[src/rtl/morse_keyer.sv]
// Morse keyer: turns one character (1..5 dits/dashes) or a word space
// into a timed key line, counting externally supplied time-unit ticks.
module morse_keyer (
    input  logic       clk,
    input  logic       reset,
    input  logic       tick,
    input  logic       char_valid,
    input  logic       space,
    input  logic [2:0] len,
    input  logic [4:0] bits,
    input  logic       abort,
    output logic       key,
    output logic       ready,
    output logic       done,
    output logic       err
);

    typedef enum logic [2:0] {
        IDLE,
        MARK,
        GAP,
        CHAR_GAP,
        WORD_GAP
    } state_t;

    state_t     state;
    logic [2:0] cnt;
    logic [2:0] remain;
    logic [4:0] pat;
    logic       legal;
    logic       mark_last;

    // pat is left-aligned so the symbol on air is always pat[4]
    assign legal     = (len >= 3'd1) && (len <= 3'd5);
    assign mark_last = (cnt == (pat[4] ? 3'd2 : 3'd0));
    assign ready     = (state == IDLE);

    // Sequencer: request accept, symbol timing, gaps and abort
    always_ff @(posedge clk or posedge reset) begin
        if (reset) begin
            state  <= IDLE;
            key    <= 1'b0;
            done   <= 1'b0;
            err    <= 1'b0;
            cnt    <= 3'd0;
            remain <= 3'd0;
            pat    <= 5'd0;
        end else begin
            done <= 1'b0;
            err  <= 1'b0;
            if (abort && state != IDLE) begin
                state <= IDLE;
                key   <= 1'b0;
                cnt   <= 3'd0;
            end else begin
                case (state)
                    IDLE: begin
                        if (char_valid && !abort) begin
                            if (space) begin
                                state <= WORD_GAP;
                                key   <= 1'b0;
                                cnt   <= 3'd0;
                            end else if (legal) begin
                                pat    <= bits << (3'd5 - len);
                                remain <= len;
                                key    <= 1'b1;
                                state  <= MARK;
                                cnt    <= 3'd0;
                            end else begin
                                err <= 1'b1;
                            end
                        end
                    end
                    MARK: begin
                        if (tick) begin
                            if (mark_last) begin
                                key <= 1'b0;
                                cnt <= 3'd0;
                                if (remain > 3'd1) begin
                                    state  <= GAP;
                                    remain <= remain - 3'd1;
                                    pat    <= pat << 1;
                                end else begin
                                    state <= CHAR_GAP;
                                end
                            end else begin
                                cnt <= cnt + 3'd1;
                            end
                        end
                    end
                    GAP: begin
                        if (tick) begin
                            key   <= 1'b1;
                            state <= MARK;
                            cnt   <= 3'd0;
                        end
                    end
                    CHAR_GAP: begin
                        if (tick) begin
                            if (cnt == 3'd2) begin
                                state <= IDLE;
                                done  <= 1'b1;
                                cnt   <= 3'd0;
                            end else begin
                                cnt <= cnt + 3'd1;
                            end
                        end
                    end
                    WORD_GAP: begin
                        if (tick) begin
                            if (cnt == 3'd6) begin
                                state <= IDLE;
                                done  <= 1'b1;
                                cnt   <= 3'd0;
                            end else begin
                                cnt <= cnt + 3'd1;
                            end
                        end
                    end
                    default: begin
                        state <= IDLE;
                        key   <= 1'b0;
                    end
                endcase
            end
        end
    end

endmodule

[config.mk]
export PLATFORM = asap7
export DESIGN_NAME = morse_keyer
export DESIGN_NICKNAME = d
export VERILOG_FILES = /design/src/rtl/morse_keyer.sv
export SDC_FILE = /design/constraint.sdc
export NUM_CORES = 1
export LEC_CHECK = 0
export BUFFER_PORTS_ARGS = -buffer_cell BUFx4_ASAP7_75t_R
export CAP_MARGIN = 25
export CORE_ASPECT_RATIO = 1.4
export CORE_MARGIN = 1.2
export CORE_UTILIZATION = 60
export CORNER = BC
export CTS_BUF_LIST = BUFx4_ASAP7_75t_R BUFx8_ASAP7_75t_R BUFx16f_ASAP7_75t_R
export CTS_CLUSTER_DIAMETER = 5
export DETAILED_ROUTE_END_ITERATION = 8
export PLACE_DENSITY = 0.83
export RECOVER_POWER = 50
export SLEW_MARGIN = 25
export SYNTH_ARGS = -nofsm -noshare
export SYNTH_HDL_FRONTEND = slang
export SYNTH_SLANG_ARGS = --single-unit
[constraint.sdc]
# times in ps, capacitances in fF
create_clock -name clk -period 500 [get_ports clk]
set_clock_uncertainty 15 [all_clocks]
set_input_delay 100 -clock clk [delete_from_list [all_inputs] [get_ports clk]]
set_output_delay 100 -clock clk [all_outputs]
set_load 2 [all_outputs]
[asap7_excerpts/config.mk]
# From asap7/config.mk (excerpt)
# A value set with ?= is a default, which the design's own settings replace.
export DONT_USE_CELLS          = *x1p*_ASAP7* *xp*_ASAP7*
export DONT_USE_CELLS          += SDF* ICG*
export IO_PLACER_H             ?= M4
export IO_PLACER_V             ?= M5
export MIN_ROUTING_LAYER       ?= M2
export MIN_CLK_ROUTING_LAYER   ?= M4
export MAX_ROUTING_LAYER       ?= M7
[asap7_excerpts/tech.lef]
# From asap7/lef/asap7_tech_1x_201209.lef (excerpt)
LAYER M2
  TYPE ROUTING ;
  DIRECTION HORIZONTAL ;
  WIDTH 0.018 ;
  PITCH 0.045 0.036 ;
END M2
LAYER M3
  TYPE ROUTING ;
  DIRECTION VERTICAL ;
  PITCH 0.036 ;
  WIDTH 0.018 ;
END M3
LAYER M4
  TYPE ROUTING ;
  DIRECTION HORIZONTAL ;
  PITCH 0.048 ;
  WIDTH 0.024 ;
END M4
LAYER M5
  TYPE ROUTING ;
  DIRECTION VERTICAL ;
  PITCH 0.048 ;
  WIDTH 0.024 ;
END M5
LAYER M6
  TYPE ROUTING ;
  DIRECTION HORIZONTAL ;
  PITCH 0.064 ;
  WIDTH 0.032 ;
END M6
LAYER M7
  TYPE ROUTING ;
  DIRECTION VERTICAL ;
  PITCH 0.064 ;
  WIDTH 0.032 ;
  TYPE ROUTING ;
  DIRECTION VERTICAL ;
END M7
# From asap7/lef/asap7sc7p5t_28_R_1x_220121a.lef (excerpt)
SITE asap7sc7p5t
  CLASS CORE ;
  SIZE 0.054 BY 0.270 ;
END asap7sc7p5t
[asap7_excerpts/setRC.tcl]
# From asap7/setRC.tcl (excerpt)
# kohm/um and fF/um, for estimates until the routed wires are extracted.
set_layer_rc -layer M2 -resistance 4.62311E-02 -capacitance 1.84542E-01
set_layer_rc -layer M3 -resistance 3.63251E-02 -capacitance 1.53955E-01
set_layer_rc -layer M4 -resistance 2.03083E-02 -capacitance 1.89434E-01
set_layer_rc -layer M5 -resistance 1.93005E-02 -capacitance 1.71593E-01
set_layer_rc -layer M6 -resistance 1.18619E-02 -capacitance 1.76146E-01
set_layer_rc -layer M7 -resistance 1.25311E-02 -capacitance 1.47030E-01
set_wire_rc -signal -resistance 3.23151E-02 -capacitance 1.73323E-01
set_wire_rc -clock -resistance 5.13971E-02 -capacitance 1.44549E-01
[asap7_excerpts/cells.lib]
/* An excerpt, not the whole library; the values are those that the flow read. Cells: for some kinds
   of gate, the type with the most total area after synthesis of the first run. Some cells of the
   worst setup path after layout of the first run are included. Delay tables are given for some arcs
   of that path, cut to the rows and columns near its slews and loads. The other tables are samples,
   cut to their first index points. All files have the units and conditions of the first. Other
   cells, attributes and tables are omitted. */
/* asap7/lib/NLDM/asap7sc7p5t_AO_RVT_FF_nldm_211120.lib.gz */
library (asap7sc7p5t_AO_RVT_FF_nldm_211120) {
  delay_model : table_lookup;
  capacitive_load_unit (1,ff);
  leakage_power_unit : "1pW";
  time_unit : "1ps";
  voltage_unit : "1V";
  nom_temperature : 0;
  nom_voltage : 0.77;
  operating_conditions (PVT_0P77V_0C) {
    process : 1;
    temperature : 0;
    voltage : 0.77;
  }
  power_lut_template (power_template_7x7_x1) {
    variable_1 : input_transition_time;
    variable_2 : total_output_net_capacitance;
  }
  cell (AO21x1_ASAP7_75t_R) {
    area : 0.08748;
    leakage_power () {
      value : 82.0151;
    }
    pin (Y) {
      direction : output;
      function : "(A1 * A2) + (B)";
      internal_power () {
        related_pin : "B";
        when : "(!A1 * !A2)";
        rise_power (power_template_7x7_x1) {
          index_1 ("5, 10");
          index_2 ("0.72, 1.44");
          values ( \
            "0.124563, 0.130423", \
            "0.118582, 0.123404" \
          );
        }
      }
    }
    pin (A1) {
      direction : input;
      capacitance : 0.620008;
    }
    pin (A2) {
      direction : input;
      capacitance : 0.634173;
    }
    pin (B) {
      direction : input;
      capacitance : 0.634463;
    }
  }
}
/* asap7/lib/NLDM/asap7sc7p5t_INVBUF_RVT_FF_nldm_220122.lib.gz */
library (asap7sc7p5t_INVBUF_RVT_FF_nldm_211120) {
  lu_table_template (delay_template_7x7_x1) {
    variable_1 : input_net_transition;
    variable_2 : total_output_net_capacitance;
  }
  cell (BUFx4_ASAP7_75t_R) {
    area : 0.10206;
    pin (Y) {
      direction : output;
      function : "A";
      timing () {
        related_pin : "A";
        timing_sense : positive_unate;
        timing_type : combinational;
        cell_rise (delay_template_7x7_x1) {
          index_1 ("20, 40, 80");
          index_2 ("2.88, 5.76, 11.52");
          values ( \
            "22.6094, 25.2545, 29.7397", \
            "27.7883, 30.476, 35.002", \
            "34.7753, 37.6131, 42.2646" \
          );
        }
      }
    }
    pin (A) {
      direction : input;
      capacitance : 0.581966;
    }
  }
  cell (INVx1_ASAP7_75t_R) {
    area : 0.04374;
    leakage_power () {
      value : 32.6162;
    }
    pin (Y) {
      direction : output;
      function : "!A";
    }
    pin (A) {
      direction : input;
      capacitance : 0.683716;
    }
  }
}
/* asap7/lib/NLDM/asap7sc7p5t_SIMPLE_RVT_FF_nldm_211120.lib.gz */
library (asap7sc7p5t_SIMPLE_RVT_FF_nldm_250407) {
  lu_table_template (delay_template_7x7) {
    variable_1 : input_net_transition;
    variable_2 : total_output_net_capacitance;
  }
  cell (AND3x1_ASAP7_75t_R) {
    area : 0.08748;
    pin (Y) {
      direction : output;
      function : "(A * B * C)";
      timing () {
        related_pin : "B";
        timing_sense : positive_unate;
        timing_type : combinational;
        cell_rise (delay_template_7x7) {
          index_1 ("80, 160");
          index_2 ("2.88, 5.76, 11.52");
          values ( \
            "33.5729, 41.7565, 57.2065", \
            "39.4779, 47.7063, 63.1082" \
          );
        }
      }
    }
    pin (A) {
      direction : input;
      capacitance : 0.653322;
    }
    pin (B) {
      direction : input;
      capacitance : 0.612447;
    }
    pin (C) {
      direction : input;
      capacitance : 0.645417;
    }
  }
  cell (NAND2x1_ASAP7_75t_R) {
    area : 0.08748;
    cell_leakage_power : 73.0228;
    leakage_power () {
      value : 73.0228;
    }
    pin (Y) {
      direction : output;
      function : "(!A) + (!B)";
    }
    pin (A) {
      direction : input;
      capacitance : 1.07898;
    }
    pin (B) {
      direction : input;
      capacitance : 1.08055;
    }
  }
}
/* asap7/lib/NLDM/asap7sc7p5t_SEQ_RVT_FF_nldm_220123.lib */
library (asap7sc7p5t_SEQ_RVT_FF_nldm_220123) {
  lu_table_template (delay_template_7x7) {
    variable_1 : input_net_transition;
    variable_2 : total_output_net_capacitance;
  }
  power_lut_template (passive_power_template_7x1) {
    variable_1 : input_transition_time;
  }
  cell (DFFASRHQNx1_ASAP7_75t_R) {
    area : 0.37908;
    leakage_power () {
      value : 190.671;
    }
    pin (QN) {
      direction : output;
      function : "IQN";
      timing () {
        related_pin : "CLK";
        timing_sense : non_unate;
        timing_type : rising_edge;
        cell_rise (delay_template_7x7) {
          index_1 ("10, 20");
          index_2 ("5.76, 11.52, 23.04");
          values ( \
            "57.5094, 74.0094, 104.727", \
            "60.2201, 76.7139, 107.432" \
          );
        }
      }
    }
    pin (CLK) {
      direction : input;
      capacitance : 0.503152;
      internal_power () {
        when : "(!D * !RESETN * !SETN * !QN)";
        rise_power (passive_power_template_7x1) {
          index_1 ("5, 10");
          values ( \
            "0.3345, 0.32966" \
          );
        }
      }
    }
    pin (D) {
      direction : input;
      capacitance : 0.623429;
    }
    pin (RESETN) {
      direction : input;
      capacitance : 0.802909;
    }
    pin (SETN) {
      direction : input;
      capacitance : 1.16446;
    }
    ff (IQN,IQNN) {
      clear : "!SETN";
      clocked_on : "CLK";
      next_state : "!D";
      preset : "!RESETN";
    }
  }
}
# == Yosys cells after proc, flatten, opt, wreduce, memory -nomap -nowiden ==
# Cells that the tools add are included.
# W data, S select, Z words.
# word_totals
regBits,17
in_bits,14
out_inout_bits,4
wordCells,110
# op_classes
addsub,3
n_lt_le_gt_ge,3
n_eq_ne,23
n_shift,1
muxes,59
n_bitwise,1
reduce_logical,13
# ops
operator,n
$mux W3,28
$mux W5,6
$pmux W3 S5,2
$ne A3 B3 Y1 const B,7
$mux W1,18
$pmux W5 S2,1
$eq A3 B2 Y1 const B,3
$reduce_and A9 Y1,1
$ne A2 B2 Y1 const B,4
$reduce_and A8 Y1,1
$reduce_and A7 Y1,1
$eq A3 B3 Y1 const B,2
$ne A2 B1 Y1 const B,3
$pmux W3 S2,1
$reduce_and A6 Y1,1
$reduce_bool A6 Y1,1
$shl A5 B3 Y5,1
$ne A4 B2 Y1 const B,1
$pmux W1 S4,1
$add A3 B1 Y3 const B,1
$eq A3 B1 Y1 const B,1
$eq A3 B2 Y1,1
$ge A3 B1 Y1 const B,1
$gt A3 B1 Y1 const B,1
13 further kinds,15

# == Depth between registers and ports, before layout ==
# Gate-level depths: netlist of the first run.
# depth
ltp_word,7
mapped_depth,8

# == Least setup slack after synthesis of the first run ==
# OpenSTA, ideal clock, no wires.
# synth_path
path_kind,in2reg
startpoint,input port len[0]
endpoint,register pat[1]
setup_ps,14.6
arrival_ps,237.1
required_time_ps,470.4
path_slack_ps,233.3
path_stages,8
path_buffers,2
path_cell_list,BUFx4f > OR3x1 > OAI21x1 > AO32x1 > NOR3x2 > BUFx6f > NAND2x1 > OA21x2
# synth_via
elab_chain_len,6
word_cells_on_any_way,11
cone_classes,add/sub: 1; order compare: 2; eq/ne: 1; shift: 1; mux: 4; reduce/logical: 2
# synth_rtl
element,line,rtl
from (decl),9,"input logic [2:0] len,"
$sub A3 B3 Y3,64,pat <= bits << (3'd5 - len);
$shl A5 B3 Y5,64,
$mux W5,63,end else if (legal) begin
$mux W5,59,if (space) begin
$mux W5,58,if (char_valid && !abort) begin
$pmux W5 S2,56,case (state)
to (signal assigned),64,
to (signal assigned),82,pat <= pat << 1;
to (decl),29,logic [4:0] pat;
# Several ways; a longest one is shown, not always the timed one. The select of a mux whose other input is x is not followed.
# A chain may end at the register's enable or synchronous reset.

# == Worst setup path after layout of the first run ==
# layout_path
startpoint,register state[0]
endpoint,output port ready
# layout_via
elab_chain_len,1
# layout_rtl
element,line,rtl
from (decl),26,state_t state;
from (signal assigned),41,state <= IDLE;
from (signal assigned),52,state <= IDLE;
from (signal assigned),60,state <= WORD_GAP;
$logic_not A3 Y1,36,assign ready = (state == IDLE);
to (decl),13,"output logic ready,"
# Every way passes these cells.

# == Cells and area after synthesis of the first run, for the excerpt's cell types ==
# synth_cell_usage
cell,n,area_um2
DFFASRHQNx1,17,6.444
AO21x1,27,2.362
INVx1,22,0.962
NAND2x1,11,0.962
AND3x1,8,0.700
other types (30),82,9.229
all cells,167,20.660

# == Slew, load and delay along the final worst setup path of the first run ==
# Extracted parasitics: loads include the wires, and delays are computed at the effective capacitance, not at the whole load.
# layout_path_start
path_kind,reg2out
launch_clock_arrival_ps,38.3
# layout_path_arcs
cell,pins,edges,wire_delay_in_ps,input_transition_ps,load_cap_fF,cell_delay_ps,t_out_ps
DFFASRHQNx1,CLK to QN,rise to rise,0.0,16.1,12.60,77.0,115.3
AND3x1,B to Y,rise to rise,2.5,87.0,4.35,38.1,155.9
BUFx4,A to Y,rise to rise,0.2,32.0,2.20,25.0,181.1
# layout_capture
arrival_ps,181.4
required_time_ps,385.0
path_slack_ps,203.6

==> results of run 1 <==
==> routing by layer <==
layer  part of all wire (%)  vias up
M4                      8.2        7
M3                       59       72
M6                        0        0
M2                       31      850
M1                        -      621
M5                      2.1        0
M7                        0        -
==> metrics by stage <==
| stage | hold WS (ps) | setup WS [ps] |
|---|---|---|
| floorplan | 32.94 | 233.3 |
| global placement | 35.52 | 214.2 |
| detailed placement | 35.35 | 211.2 |
| CTS | 36.07 | 206.6 |
| global route | 38.40 | 199.8 |
| finish | 36.04 | 203.6 |
==> state kept, by name (all words and copies together) (netlist names) <==
name / count
cnt: 3
pat: 5
remain: 3
key: 1
err: 1
done: 1
state: 3
==> where the power goes <==
| part | internal (mW) | switching [mW] | leakage (nW) | total [mW] |
|---|---|---|---|---|
| sequential | 0.0687 | 0.0304 | 1.83 | 0.0991 |
| clock | 0.0191 | 0.0164 | 0.304 | 0.0355 |
| combinational | 0.0990 | 0.102 | 10.3 | 0.201 |
| total | 0.187 | 0.149 | 12.5 | 0.335 |
==> worst min-delay path, cell delays in order, from the launching register on <==
cell and delay (ps):
DFFASRHQNx1 39, INVx1 8, OA21x2 17
==> cell families (layout without fill, tap and decap cells) <==
group           after synthesis  in the layout  share of synthesized area (%)
compound gates               61             61                          31.40
simple gates                 58             58                          27.24
buf+inv                      29             43                          9.174
flops                        17             17                          31.19
other cells                   1             17                         0.2117
xor+xnor                      1              1                         0.7763
==> final cells by class <==
class | count | area (sq um) | area share [%]
flip-flops and latches | 17 | 6.444 | 26.82
well taps | 50 | 1.458 | 6.068
tie cells | 17 | 0.7436 | 3.095
inverters | 22 | 0.9623 | 4.005
repair buffers | 17 | 1.735 | 7.221
clock buffers | 4 | 0.4082 | 1.699
multi-input cells | 120 | 12.28 | 51.09
==> synthesized netlist by cell type (all sizes together) <==
master / n / area [sq um]
OAI22: 1 / 0.1458
AO31: 1 / 0.2333
NAND2: 12 / 1.108
OR2: 3 / 0.2916
AND3: 8 / 0.6998
NAND3: 1 / 0.1604
DFFASRHQN: 17 / 6.444
OA211: 4 / 0.4666
INV: 22 / 0.9623
OAI21: 5 / 0.5832
AOI211: 1 / 0.1750
AO22: 3 / 0.3937
AND4: 5 / 0.5249
AO32: 2 / 0.2333
AO221: 2 / 0.3062
BUF: 7 / 0.9331
NOR2: 10 / 0.9331
NOR3: 1 / 0.2916
AO21: 30 / 2.668
OA21: 8 / 0.8165
TIEHI: 1 / 0.04374
AND2: 10 / 0.8748
AND5: 1 / 0.1166
AOI21: 4 / 0.4666
XOR2: 1 / 0.1604
OR3: 7 / 0.6269
==> worst max-delay path by stage <==
stage	start	slack [ps]	cells after the start	endpoint
finish	state[0]	204	2	ready
global route	state[0]	200	2	ready
CTS	state[0]	207	2	ready
detailed placement	len[0]	211	7	remain[0]
global placement	len[0]	214	7	remain[0]
floorplan	len[0]	233	8	pat[1]
==> key figures, run 1 <==
Hold path
  • Endpoint, Worst Hold: pat[1]
  • Hold Path Class: reg2reg
  • Hold_sp: pat[1]
  • Hold path depth: 2

Global routing
  • M4 usage in global routing: 1.899%
  • Tot GR Track Use: 7.610%
  • Grt ovf: 0
  • Number of global-route vias before repair: 1609
  • GRT busiest layer: M3
  • Pin count of the biggest net entering global routing: 18
  • M3 Use GR: 18.09%
  • GRT M2 Usage: 13.95%
  • First-pass GRT wire length: 673 um

Detailed routing
  • M4 routed wirelength: 32 um
  • Drt total wl: 388 um
  • M2 WL: 119 um
  • 1st-iter DRT viols: 29
  • Drt first pass iters: 3
  • DRC violations left: 0
  • Via count: 1550
  • ANT nets after route: 0
  • Via/cell ratio: 6.275
  • WL per Instance: 1.571 um
  • M3 WL: 228 um

Die
  • Row cnt: 25
  • Initial Util: 62.29%
  • Die height: 9.343 um
  • Die X: 7.359 um
  • Area of the core: 33.17 sq um
  • Total die area: 68.76 sq um
  • Boundary Pins: 18

Logic synthesis
  • Synth warn: 1
  • Unique masters post-synth: 35
  • Post-Syn Area: 20.66 sq um
  • Cells after Synth: 167
  • Mean Syn Cell Area: 0.1237 sq um
  • Seq/Total Area, Yosys: 31.19%
  • Yosys reg bits: 17

Worst setup path
  • CP bufs+invs: 1
  • Critical Path, Cell by Cell: AND3x1 -> BUFx4
  • Reg-to-Reg End: remain[0]
  • Reg-to-reg setup timing slack: 220 ps
  • Critical path type: reg2out
  • Worst R2R Path Depth: 6
  • Top delay family on crit path: flip-flops
  • CP Capture Type: output pin
  • CP peak stage delay: 77 ps
  • Slowest CP cell: DFFASRHQNx1
  • Worst path arrival time: 181 ps
  • CP startpoint kind: flip-flop
  • Reg-to-reg startpoint: state[0]
  • CP Max Fanout: 12
  • Worst EP required: 385 ps

Timing
  • F_max: 3374 MHz
  • RSZ-0062 raised after global routing: no
  • Max-slew violation count: 0
  • Final Cycle Share: 59.27%
  • Final setup vio count: 0
  • Final Hold Fails: 0
  • Slew @ Worst Pin: 105.0 ps
  • Setup TNS: 0 ps
  • Slew HR: 67.18%
  • Final period demand of the worst path: 296.4 ps

Layout
  • Filler Cell Count: 207
  • Fraction of layout cells with a size suffix above 1: 28.93%
  • Commonest non-fill, non-tap cell in the layout: AO21x1
  • Layout net count: 212
  • Final instance area: 24.03 sq um
  • Final Util: 72.44%
  • N_diodes: 0
  • Non-Filler Instances: 247
  • Area grow syn2layout: 16.30%
  • Most frequent cells in the layout: AO21x1 (27), INVx1 (22), BUFx4 (21)

Power and ir drop
  • Leakage: 12.45 nW
  • Pwr/cell area: 13960 nW/um^2
  • Overall Power: 335.4 uW
  • Peak supply drop: 4.034 mV

Clock network
  • Resize count post-CTS: 0
  • TritonCTS clock tree: done
  • Worst-path clk slew: 16 ps
  • Total CTS buffers: 3
  • H-tree depth: 1
  • Root Buffer: BUFx4
  • Max clock buf depth: 2
  • Hold buffers post-CTS: 0
  • Postcts setup bufs: 0
  • Clock tree sinks: 17
  • Insertion delay to the later sink of the worst-skew pair: 38 ps

Placed design
  • Placement Cell Area: 23.62 sq um
  • Inst Count DP: 243
  • Routability cong.: 0.4904
  • Post-detail-place hpwl: 309.6 um
  • IO buf count: 17

Job
  • # Max-Cap Violations: 0

Outcome
  • Status: finished, final reports clean
Note: power is estimated with default switching activity, not from simulation.
==> inputs of run 2 (changes only) <==
CORE_UTILIZATION = 58   (was 60)
PLACE_DENSITY = 0.81   (was 0.83)
clock period = 300 ps   (was 500 ps; I/O delays follow)
==> run 2 against run 1 <==
Against the previous run: combinational power is 73% higher; critical path depth is 4 higher; sequential share of layout area hardly changed; first-iteration DRC count is 97% higher; non-clock buffer count is 1 higher; largest cell class unchanged; final area is 0.18% higher.
==> key figures, run 2 (same netlist as run 1, synthesis figures left out) <==
Worst setup path
  • Worst EP required: 320 ps (-65 ps)
  • Slowest CP cell: DFFASRHQNx1
  • Critical path type: reg2reg
  • CP startpoint kind: flip-flop
  • CP peak stage delay: 76 ps (about the same)
  • CP Capture Type: flip-flop
  • Worst path arrival time: 278 ps (+97 ps)
  • CP Max Fanout: 16 (+4)
  • Critical Path, Cell by Cell: NAND2x2 -> NOR2x2 -> AO32x1 -> NOR3x2 -> OA211x2 -> AO21x2

Detailed routing
  • M2 WL: 120 um (+0.84%)
  • WL per Instance: 1.601 um (+1.9%)
  • M3 WL: 235 um (+3.1%)
  • DRC violations left: 0 (unchanged)
  • ANT nets after route: 0 (unchanged)
  • Via count: 1589 (+2.5%)
  • Drt total wl: 397 um (+2.3%)
  • Drt first pass iters: 4 (+1)
  • M4 routed wirelength: 32 um (unchanged)
  • Via/cell ratio: 6.407 (+2.1%)
  • 1st-iter DRT viols: 57 (+97%)

Die
  • Die height: 9.462 um (+1.3%)
  • Row cnt: 25 (unchanged)
  • Die X: 7.444 um (+1.2%)
  • Initial Util: 61.61% (-0.68 points)
  • Area of the core: 33.53 sq um (+1.1%)
  • Boundary Pins: 18 (unchanged)
  • Total die area: 70.44 sq um (+2.4%)

Outcome
  • Status: finished, final reports clean

Layout
  • Area grow syn2layout: 16.51%
  • Register area: 6.444 sq um (unchanged)
  • N_diodes: 0 (unchanged)
  • Fraction of layout cells with a size suffix above 1: 29.29% (+0.36 points)
  • Commonest non-fill, non-tap cell in the layout: AO21x1
  • Footprint of the multi-input gates: 12.28 sq um (unchanged)
  • Max reg flops: 5 (unchanged)
  • Filler Cell Count: 183 (-12%)
  • Most frequent cells in the layout: AO21x1 (27), INVx1 (22), BUFx4 (20)
  • Layout net count: 213 (+0.47%)
  • Biggest register: pat
  • Final Util: 71.78% (-0.66 points)

Power and ir drop
  • Sw Share: 45.03% (+0.74 points)
  • Clock power share: 9.4% (-1.2 points)
  • Pint: 306.1 uW (+64%)
  • Sequential share of power: 28.4% (-1.2 points)
  • Peak supply drop: 7.661 mV (+90%)
  • Leakage: 12.51 nW (+0.45%)
  • Comb pwr share: 62.2% (+2.4 points)
  • Pwr/cell area: 23140 nW/um^2 (+66%)
  • P_sw: 250.8 uW (+69%)

Hold path
  • Hold Path Class: in2reg

Placed design
  • Post-detail-place hpwl: 321.7 um (+3.9%)
  • IO buf count: 17 (unchanged)
  • Routability cong.: 0.5350 (+9.1%)

Clock network
  • Resize count post-CTS: 0 (unchanged)
  • Worst-path clk slew: 15 ps (about the same)
  • Hold buffers post-CTS: 0 (unchanged)
  • Insertion delay to the later sink of the worst-skew pair: 38 ps (about the same)
  • Postcts setup bufs: 0 (unchanged)
  • Total CTS buffers: 3 (unchanged)
  • Root Buffer: BUFx4
  • H-tree depth: 1 (unchanged)
  • Max clock buf depth: 2 (unchanged)
  • Clock tree sinks: 17 (unchanged)
  • TritonCTS clock tree: done

Global routing
  • Tot GR Track Use: 7.053% (-0.56 points)
  • Pin count of the biggest net entering global routing: 18 (unchanged)
  • Grt ovf: 0 (unchanged)
  • First-pass GRT wire length: 664 um (-1.3%)
  • Number of global-route vias before repair: 1535 (-4.6%)

Timing
  • Setup TNS: 0 ps (unchanged)
  • Final Hold Fails: 0 (unchanged)
  • Final period demand of the worst path: 258.2 ps
  • Slew HR: 67.05% (-0.13 points)
  • RSZ-0062 raised after global routing: no
  • Final setup vio count: 0 (unchanged)
  • Final Cycle Share: 86.08%
  • Slew @ Worst Pin: 105.4 ps (+0.4001 ps)
  • F_max: 3873 MHz
  • Max-slew violation count: 0 (unchanged)

Job
  • # Max-Cap Violations: 0 (unchanged)
-- run 2: critical path, delay by kind of cell (launching register included) --
family / cells / cell delay, ps
AO/OA/AOI/OAI: 3 / 87
AND/OR/NAND/NOR: 3 / 74
flip-flops: 1 / 76
-- run 2: final cells by class --
type / instances / area share (%)
timing repair buffer: 18 / 7.571
sequential: 17 / 26.77
inverter: 22 / 3.998
clock buffer: 3 / 1.272
tie: 17 / 3.089
tap: 50 / 6.057
clock inverter: 1 / 0.2423
multi-input combinational: 120 / 51.00
-- run 2: path summary, 6_finish.rpt --
check                            endpoint  slack, ps  cells after the start      from
worst max-delay path            remain[0]         42                      6  state[2]
worst min-delay path                  err         31                      3     abort
worst max register to register  remain[0]         42                      6  state[2]
worst min register to register     pat[1]         37                      2    pat[1]
max in group asynchronous        state[2]        217                      2     reset
min in group asynchronous          cnt[1]         35                      2     reset
-- run 2: per-stage QoR --
stage / instances / area [sq um] / worst slack [ps] / hold slack [ps] / power (mW)
2_1_floorplan: 183 / 21.36 / 73.27 / 32.94 / 0.4808
3_3_place_gp: 244 / 23.71 / 49.90 / 36.50 / 0.4979
3_5_place_dp: 244 / 23.71 / 46.11 / 36.57 / 0.5019
4_1_cts: 248 / 24.07 / 44.25 / 30.11 / 0.5546
5_1_grt: 248 / 24.07 / 36.12 / 30.36 / 0.5759
6_report: 248 / 24.07 / 41.77 / 31.01 / 0.5569
-- run 2: power by group through the flow --
stage	registers, mW	logic, mW	clock network, mW
finish	0.158	0.347	0.0522
global route	0.160	0.361	0.0555
CTS	0.158	0.344	0.0530
detailed placement	0.159	0.343	0
global placement	0.159	0.339	0
floorplan	0.144	0.337	0
-- run 2: routing by layer --
| metal | GRT usage, % | part of all wire [%] | vias to the layer above |
|---|---|---|---|
| M4 | 2.001 | 8.1 | 11 |
| M6 | 0 | 0 | 0 |
| M3 | 17.58 | 59 | 87 |
| M1 | - | - | 623 |
| M5 | 1.550 | 2.0 | 0 |
| M7 | 0 | 0 | - |
| M2 | 12.41 | 30 | 868 |
==> inputs of run 3 (changes only) <==
==> constraint.sdc (replaced) <==
# times in ps, capacitances in fF
create_clock -name clk -period 300 [get_ports clk]
set_clock_uncertainty 15 [all_clocks]
set_input_delay 30 -clock clk [delete_from_list [all_inputs] [get_ports clk]]
set_output_delay 30 -clock clk [all_outputs]
set_load 2 [all_outputs]
==> run 3 against run 2 <==
Against the previous run: final cell count increased by 0.81%; total power increased by 0.52%; largest cell class unchanged; hold slack got worse by 28 ps; first-iteration DRC count increased by 56%; clock power increased by 4.4%; via count about the same; sequential power about the same.
==> key figures, run 3 (same netlist as run 1, synthesis figures left out) <==
Outcome
  • Status: finished, final reports clean

Worst setup path
  • Reg-to-reg setup timing slack: 41 ps (about the same)
  • CP Launch Point: state[2]
  • Critical Path, Cell by Cell: NAND2x2 -> NOR2x2 -> AO32x1 -> NOR3x2 -> OA211x2 -> AO21x2
  • Worst path arrival time: 280 ps (+2 ps)
  • Critical path type: reg2reg
  • Crit path capture: remain[0]
  • Worst R2R Path Depth: 6 (unchanged)
  • Worst EP required: 321 ps (about the same)
  • Reg-to-Reg End: remain[0]
  • CP peak stage delay: 77 ps (about the same)
  • Reg-to-reg startpoint: state[2]
  • CP Capture Type: flip-flop
  • CP startpoint kind: flip-flop
  • CP Max Fanout: 16 (unchanged)
  • Slowest CP cell: DFFASRHQNx1

Clock network
  • Worst-path clk slew: 16 ps (+2 ps)
  • Root Buffer: BUFx4
  • Max clock buf depth: 2 (unchanged)
  • H-tree depth: 1 (unchanged)
  • Total CTS buffers: 3 (unchanged)
  • Clock tree sinks: 17 (unchanged)
  • Postcts setup bufs: 0 (unchanged)
  • Insertion delay to the later sink of the worst-skew pair: 39 ps (about the same)
  • TritonCTS clock tree: done

Timing
  • Setup TNS: 0 ps (unchanged)
  • F_max: 3861 MHz (-0.30%)
  • Final setup vio count: 0 (unchanged)
  • Worst hold slack: 3.322 ps (-27.68 ps)
  • Slew HR: 67.36% (+0.31 points)
  • Final Cycle Share: 86.33% (+0.26 points)
  • Fin worst setup slack: 41.01 ps (-0.7690 ps)
  • Final Hold Fails: 0 (unchanged)
  • Slew @ Worst Pin: 104.4 ps (-0.9912 ps)
  • Max-slew violation count: 0 (unchanged)
  • Final period demand of the worst path: 259.0 ps (+0.7690 ps)
  • RSZ-0062 raised after global routing: no

Detailed routing
  • WL per Instance: 1.660 um (+3.7%)
  • Drt total wl: 415 um (+4.5%)
  • ANT nets after route: 0 (unchanged)
  • DRC violations left: 0 (unchanged)
  • Drt first pass iters: 2 (-2)
  • Via count: 1590 (+0.063%)
  • 1st-iter DRT viols: 89 (+56%)
  • Via/cell ratio: 6.360 (-0.74%)

Die
  • Die height: 9.462 um (unchanged)
  • Die X: 7.444 um (unchanged)
  • Boundary Pins: 18 (unchanged)
  • Area of the core: 33.53 sq um (unchanged)
  • Total die area: 70.44 sq um (unchanged)
  • Row cnt: 25 (unchanged)
  • Initial Util: 61.61% (unchanged)

Layout
  • Commonest non-fill, non-tap cell in the layout: AO21x1
  • Area grow syn2layout: 17.22%
  • Max reg flops: 5 (unchanged)
  • Biggest register: pat
  • Final instance area: 24.22 sq um (+0.61%)
  • Layout net count: 215 (+0.94%)
  • N_diodes: 0 (unchanged)
  • Fraction of layout cells with a size suffix above 1: 30.00% (+0.71 points)
  • Most frequent cells in the layout: AO21x1 (27), INVx1 (22), BUFx4 (20)
  • Filler Cell Count: 184 (+0.55%)

Power and ir drop
  • Pwr/cell area: 23120 nW/um^2 (about the same)
  • Overall Power: 559.8 uW (+0.52%)
  • Leakage: 12.60 nW (+0.70%)
  • Peak supply drop: 7.007 mV (-8.5%)

Placed design
  • Post-detail-place hpwl: 334.5 um (+4.0%)
  • Routability cong.: 0.5312 (-0.71%)
  • Placement Cell Area: 23.71 sq um (unchanged)
  • Post-place setup slack: 45.21 ps (-0.8950 ps)
  • IO buf count: 17 (unchanged)

Global routing
  • Tot GR Track Use: 7.647% (+0.59 points)
  • Grt ovf: 0 (unchanged)
  • Pin count of the biggest net entering global routing: 18 (unchanged)
  • Number of global-route vias before repair: 1597 (+4.0%)
  • First-pass GRT wire length: 706 um (+6.3%)

Hold path
  • Hold Path Class: in2async

Job
  • # Max-Cap Violations: 0 (unchanged)
run 3: cell count changes in the layout (fill, tap and decap cells not counted):
cell / delta
BUFx2: +2
run 3: report_power, final:
| group | internal [mW] | switching, mW | total (mW) |
|---|---|---|---|
| sequential | 0.115 | 0.0446 | 0.159 |
| clock | 0.0251 | 0.0294 | 0.0545 |
| combinational | 0.167 | 0.179 | 0.346 |
| total | 0.307 | 0.253 | 0.560 |
run 3: worst max-delay path: cells and delay by family, from the launching register on:
kind / cells / cell delay (ps)
flip-flops: 1 / 77
AO/OA/AOI/OAI: 3 / 87
AND/OR/NAND/NOR: 3 / 73
run 3: worst min path at each step:
stage / start / to / slack, ps
after floorplan: tick / done / 20
after global placement: pat[1] / pat[1] / 36
after detailed placement: pat[1] / pat[1] / 37
after CTS: tick / done / 0.08
after global routing: char_valid / err / 3
final: reset / cnt[0] / 3
run 3: repair_timing:
item                                    4_1_cts  5_1_grt
resized for setup                             0        0
hold buffers                                  1        1
hold endpoints to repair                      1        1
endpoints found under the setup margin        0        0
run 3: area by class of cell:
| class | instances | area (sq um) | share of cell area [%] |
|---|---|---|---|
| clock buffers | 3 | 0.3062 | 1.264 |
| well taps | 50 | 1.458 | 6.020 |
| inverters | 22 | 0.9623 | 3.974 |
| clock inverters | 1 | 0.05832 | 0.2408 |
| repair buffers | 20 | 1.968 | 8.128 |
| multi-input cells | 120 | 12.28 | 50.69 |
| flip-flops and latches | 17 | 6.444 | 26.61 |
| tie cells | 17 | 0.7436 | 3.070 |
run 3: metal layers:
metal	GRT usage, %	wire (um)	up-vias
M2	12.70	124	863
M1	-	-	627
M3	18.87	245	88
M4	2.173	32	12
M6	0	0	0
M7	0	0	-
M5	2.803	13	0
run 3: stage by stage:
| stage | cells | util [%] |
|---|---|---|
| after global routing | 250 | 72.22 |
| after floorplan | 183 | - |
| after detailed placement | 244 | 70.70 |
| after CTS | 249 | 72.00 |
| final | 250 | 72.22 |
| after global placement | 244 | 70.70 |
